$ cat src/rtl/add_sub_32_if.sv
// Operand/result bundle for the registered 32-bit adder/subtractor.
// master drives A/B/SEL and reads OUT/carry; slave is the adder side.
interface add_sub_32_if;
  logic [31:0] A;
  logic [31:0] B;
  logic        SEL;
  logic [31:0] OUT;
  logic        carry;

  modport master (
    output A,
    output B,
    output SEL,
    input  OUT,
    input  carry
  );

  modport slave (
    input  A,
    input  B,
    input  SEL,
    output OUT,
    output carry
  );
endinterface

$ cat src/rtl/add_sub_32.sv
// Registered 32-bit adder/subtractor: OUT/carry <= A + (SEL ? ~B : B) + SEL.
// Ports: clk, rst_n (async, active-low), bus (slave: A, B, SEL -> OUT, carry).
// Macro ADD32_CLA_EN selects a block carry-lookahead core (CLA_BLOCK bits
// per group); when undefined the core is a ripple-carry chain.
module add_sub_32 #(
  parameter int WIDTH     = 32,
  parameter int CLA_BLOCK = 4
) (
  input  logic         clk,
  input  logic         rst_n,
  add_sub_32_if.slave  bus
);

  if ((WIDTH != 32) || ((WIDTH % CLA_BLOCK) != 0)) begin : g_bad_cfg
    $error("add_sub_32: WIDTH must be 32 and a multiple of CLA_BLOCK");
  end

  logic [WIDTH-1:0] a;
  logic [WIDTH-1:0] bx;
  logic             cin;
  logic [WIDTH-1:0] s;
  logic             cout;

  // Subtract is A + ~B + 1, so SEL doubles as the carry-in.
  assign a   = bus.A;
  assign cin = bus.SEL;
  assign bx  = bus.SEL ? ~bus.B : bus.B;

`ifdef ADD32_CLA_EN

  localparam int NG = WIDTH / CLA_BLOCK;

  logic [WIDTH-1:0] g;
  logic [WIDTH-1:0] p;
  logic [NG-1:0]    gg;
  logic [NG-1:0]    gp;
  logic [NG:0]      gc;
  logic [WIDTH-1:0] c;

  assign g = a & bx;
  assign p = a ^ bx;

  // Group generate/propagate.
  always_comb begin
    gg = '0;
    gp = '1;
    for (int j = 0; j < NG; j++) begin
      for (int k = 0; k < CLA_BLOCK; k++) begin
        gg[j] = g[j*CLA_BLOCK+k] | (p[j*CLA_BLOCK+k] & gg[j]);
        gp[j] = gp[j] & p[j*CLA_BLOCK+k];
      end
    end
  end

  // Second-level lookahead: every group carry is a flat sum of products
  // of lower group G/P terms and cin, not a chain through gc.
  always_comb begin
    logic t;
    logic pr;
    gc    = '0;
    gc[0] = cin;
    t     = 1'b0;
    pr    = 1'b1;
    for (int j = 0; j < NG; j++) begin
      t  = gg[j];
      pr = gp[j];
      for (int k = j - 1; k >= 0; k--) begin
        t  = t | (pr & gg[k]);
        pr = pr & gp[k];
      end
      gc[j+1] = t | (pr & cin);
    end
  end

  // Bit carries inside each group start from that group's lookahead carry.
  always_comb begin
    c = '0;
    for (int j = 0; j < NG; j++) begin
      c[j*CLA_BLOCK] = gc[j];
      for (int k = 1; k < CLA_BLOCK; k++) begin
        c[j*CLA_BLOCK+k] = g[j*CLA_BLOCK+k-1] |
                           (p[j*CLA_BLOCK+k-1] & c[j*CLA_BLOCK+k-1]);
      end
    end
  end

  assign s    = p ^ c;
  assign cout = gc[NG];

`else

  logic [WIDTH:0] c;

  // Ripple chain of full adders.
  always_comb begin
    c    = '0;
    c[0] = cin;
    s    = '0;
    for (int i = 0; i < WIDTH; i++) begin
      s[i]   = a[i] ^ bx[i] ^ c[i];
      c[i+1] = (a[i] & bx[i]) | (c[i] & (a[i] ^ bx[i]));
    end
  end

  assign cout = c[WIDTH];

`endif

  always_ff @(posedge clk or negedge rst_n) begin
    if (!rst_n) begin
      bus.OUT   <= '0;
      bus.carry <= 1'b0;
    end else begin
      bus.OUT   <= s;
      bus.carry <= cout;
    end
  end

endmodule

$ cat src/flat_wrapper.sv
// flat-port wrapper written by rule: the top's interface ports become plain ports
module add_sub_32_flat 
#(
  parameter int WIDTH     = 32,
  parameter int CLA_BLOCK = 4
)
  (clk, rst_n, bus_A, bus_B, bus_SEL, bus_OUT, bus_carry);
  add_sub_32_if bus_i ();
  input  logic clk;
  input  logic rst_n;
  input wire logic [$bits(bus_i.A)-1:0] bus_A;
  input wire logic [$bits(bus_i.B)-1:0] bus_B;
  input wire logic [$bits(bus_i.SEL)-1:0] bus_SEL;
  output wire logic [$bits(bus_i.OUT)-1:0] bus_OUT;
  output wire logic [$bits(bus_i.carry)-1:0] bus_carry;
  assign bus_i.A = bus_A;
  assign bus_i.B = bus_B;
  assign bus_i.SEL = bus_SEL;
  assign bus_OUT = bus_i.OUT;
  assign bus_carry = bus_i.carry;
  add_sub_32 #(.WIDTH(WIDTH), .CLA_BLOCK(CLA_BLOCK)) u_core (.clk(clk), .rst_n(rst_n), .bus(bus_i));
endmodule
$ cat config.mk
export PLATFORM = asap7
export DESIGN_NAME = add_sub_32_flat
export DESIGN_NICKNAME = d
export VERILOG_FILES = /design/src/rtl/add_sub_32_if.sv /design/src/rtl/add_sub_32.sv /design/src/flat_wrapper.sv
export SDC_FILE = /design/constraint.sdc
export NUM_CORES = 1
export LEC_CHECK = 0
export BUFFER_PORTS_ARGS = -buffer_cell BUFx4_ASAP7_75t_R
export CAP_MARGIN = 20
export CORE_MARGIN = 2.5
export CORE_UTILIZATION = 47
export CORNER = TC
export DETAILED_ROUTE_END_ITERATION = 16
export GPL_TIMING_DRIVEN = 0
export PLACE_DENSITY = 0.79
export SLEW_MARGIN = 25
export SYNTH_ARGS = -nofsm -noshare
export SYNTH_HDL_FRONTEND = slang
export SYNTH_SLANG_ARGS = --single-unit
$ cat constraint.sdc
# times in ps, capacitances in fF
create_clock -name clk -period 4920 [get_ports clk]
set_input_delay 984 -clock clk [delete_from_list [all_inputs] [get_ports clk]]
set_output_delay 984 -clock clk [all_outputs]
set_load 5 [all_outputs]
==> flow_metrics.env <==
export IMPL_grt_max_degree=34
export IMPL_yosys_register_bits=33
export IMPL_cp_depth=62
export IMPL_cp_top_family="adder cells"
export IMPL_totalNegativeSetupSlack_ps=0
export IMPL_drive_above_1_share=0.4264
export IMPL_fin_crit_ps=2359
export IMPL_die_h_um=12.82
export IMPL_holdCritPathClass="primary input to asynchronous set/reset pin"
export IMPL_ys_types=9
export IMPL_drt_wl_total_um=666
export IMPL_crit_arrival_ps=2387
export IMPL_clk_pin_slew_ps=29
export IMPL_dp_hpwl_um=627.4
export IMPL_max_freq_mhz=423.9
export IMPL_globalplace_congestion=0.5361
export IMPL_die_w_um=12.82
export IMPL_clock_sinks=33
export IMPL_n_fill_cell=340
export IMPL_hold_buffers=0
export IMPL_cts_tree="done"
export IMPL_rows=28
export IMPL_slowest_delay_ps=49
export IMPL_routed_via_density=4.622
export IMPL_wl_m3_um=255
export IMPL_setup_viol=0
export IMPL_ios=100
export IMPL_placed_cell_area_um2=41.84
export IMPL_cpMostUsedCell="FAx1"
export IMPL_p_total_uw=33.25
export IMPL_start_kind="primary input"
export IMPL_grt_pass1_vias=2020
export IMPL_design_area_um2=42.46
export IMPL_htreeDepth=2
export IMPL_yosys_area_top_type="DFFASRHQNx1"
export IMPL_cp_startpoint="bus_SEL"
export IMPL_place_ws_ps=2494
export IMPL_ant_nets=0
export IMPL_synth_area_um2=28.71
export IMPL_crit_buf_inv=30
export IMPL_syn_inst=195
export IMPL_rsz0062_at_grt="no"
export IMPL_crit_end="u_core.bus.OUT[31]"
export IMPL_cts_buffers=5
export IMPL_ys_async_sr_fraction=1.000
export IMPL_die_area_um2=164.2
export IMPL_cts_root_buf="BUFx2"
export IMPL_numPortBuffers=99
export IMPL_p_per_area_mw_per_mm2=783.1
export IMPL_final_max_slew_violation_count=0
export IMPL_cts_resized=0
export IMPL_worst_pin_slew_ps=80.53
export IMPL_drc=0
export IMPL_synth_ff_type="DFFASRHQNx1"
export IMPL_grtUsageTotal=0.05170
export IMPL_cp_end_kind="flip-flop"
export IMPL_routed_wl_m4_um=117
export IMPL_slew_headroom=0.7483
export IMPL_synth_common_cells="INVx1 (93), DFFASRHQNx1 (33), FAx1 (31), XOR2x2 (30), BUFx6f (3)"
export IMPL_drtIter0Drc=29
export IMPL_yosysWarnings=1
export IMPL_period_share=0.4795
export IMPL_p_leak_uw=0.02706
export IMPL_cp_slowest_cell="FAx1"
export IMPL_syn2layout_area_growth_pct=47.89
export IMPL_grt_overflow=0
export IMPL_peakVddDrop_mv=0.1626
export IMPL_core_area_um2=58.79
export IMPL_ys_seq_area_frac=0.4358
export IMPL_diodes=0
export IMPL_status="complete, no violations"
export IMPL_wl_per_cell_um=1.712
export IMPL_crit_type="primary input to flip-flop"
export IMPL_setup_slack_ps=2561
export IMPL_dr_pass1_iters=2
export IMPL_syn_area_per_cell_um2=0.1472
export IMPL_grt_pass1_wl_mm=1.026
export IMPL_post_cts_setup_buffers=0
export IMPL_cts_buffer_depth=2
export IMPL_cap_violations=0
export IMPL_wl_m2_um=181
export IMPL_vias=1798
export IMPL_synth_most_common_cell="INVx1"
export IMPL_initial_core_util=0.4883
export IMPL_path_max_fanout=10
export IMPL_cp_data_required_time_ps=4948
export IMPL_yosysTopAreaCellShare=0.4358
export IMPL_layout_nets=431
export IMPL_netlist_top_cells_area="DFFASRHQNx1 (44%), FAx1 (22%), XOR2x2 (17%)"
export IMPL_final_hold_viol_count=0
[placed cells by master (no fill, tap or decap)]
master	instances
BUFx4	99
BUFx8	1
XNOR2x2	2
DFFASRHQNx1	33
INVx1	93
TIEHIx1	33
BUFx6f	3
NAND2x1	1
XOR2x2	30
FAx1	31
BUFx2	6
OA21x2	1
[how the worst min path moves through the flow]
| stage | start | endpoint | slack, ps | cells past startpoint |
|---|---|---|---|---|
| final | rst_n | u_core.bus.carry | 939 | 1 |
| after global routing | rst_n | u_core.bus.OUT[31] | 938 | 1 |
| after CTS | rst_n | u_core.bus.OUT[31] | 943 | 1 |
| after detailed placement | rst_n | u_core.bus.OUT[31] | 1003 | 1 |
| after global placement | rst_n | u_core.bus.OUT[31] | 1002 | 1 |
| after floorplan | rst_n | u_core.bus.OUT[0] | 963 | 0 |
[cells by family after synthesis]
family / count (synthesis) / synth area share
AO/OA/AOI/OAI: 1 / 0.003555
adder cells (fa/ha/maj): 31 / 0.2204
buffers and inverters: 96 / 0.1569
other: 1 / 0.001524
XOR/XNOR: 32 / 0.1788
AND/OR/NAND/NOR: 1 / 0.003047
flip-flops: 33 / 0.4358
[state kept, by name (all words and copies together) (netlist names)]
register and count:
u_core.bus.carry 1, u_core.bus.OUT 32
[per-layer routing]
| metal | GRT usage | part of all wire |
|---|---|---|
| M2 | 0.08085 | 0.27 |
| M3 | 0.08603 | 0.38 |
| M4 | 0.04331 | 0.18 |
| M5 | 0.05079 | 0.17 |
| M6 | 0 | 0 |
| M7 | 0 | 0 |
[power by group]
part	internal (µW)	leakage (µW)	switching [µW]
clock network	1.91	0.000648	2.47
registers	10.5	0.00595	0.660
logic	8.06	0.0205	9.59
total	20.5	0.0271	12.7
[cell type report]
class | count | area, µm² | share of cell area
multi-input cells | 65 | 11.65 | 0.2744
tie cells | 33 | 1.443 | 0.03400
plain buffers | 3 | 0.4374 | 0.01030
repair buffers | 99 | 10.10 | 0.2380
clock buffers | 7 | 0.6124 | 0.01442
inverters | 93 | 4.068 | 0.09581
well taps | 56 | 1.633 | 0.03846
flip-flops and latches | 33 | 12.51 | 0.2946
[through the flow]
step	instances	util	hold slack [ps]
2_1_floorplan	227	-	962.8
3_3_place_gp	382	0.7118	1002
3_5_place_dp	382	0.7118	1003
4_1_cts	389	0.7222	942.7
5_1_grt	389	0.7222	937.9
6_report	389	0.7222	939.5
Note: power is estimated with default switching activity, not from simulation.
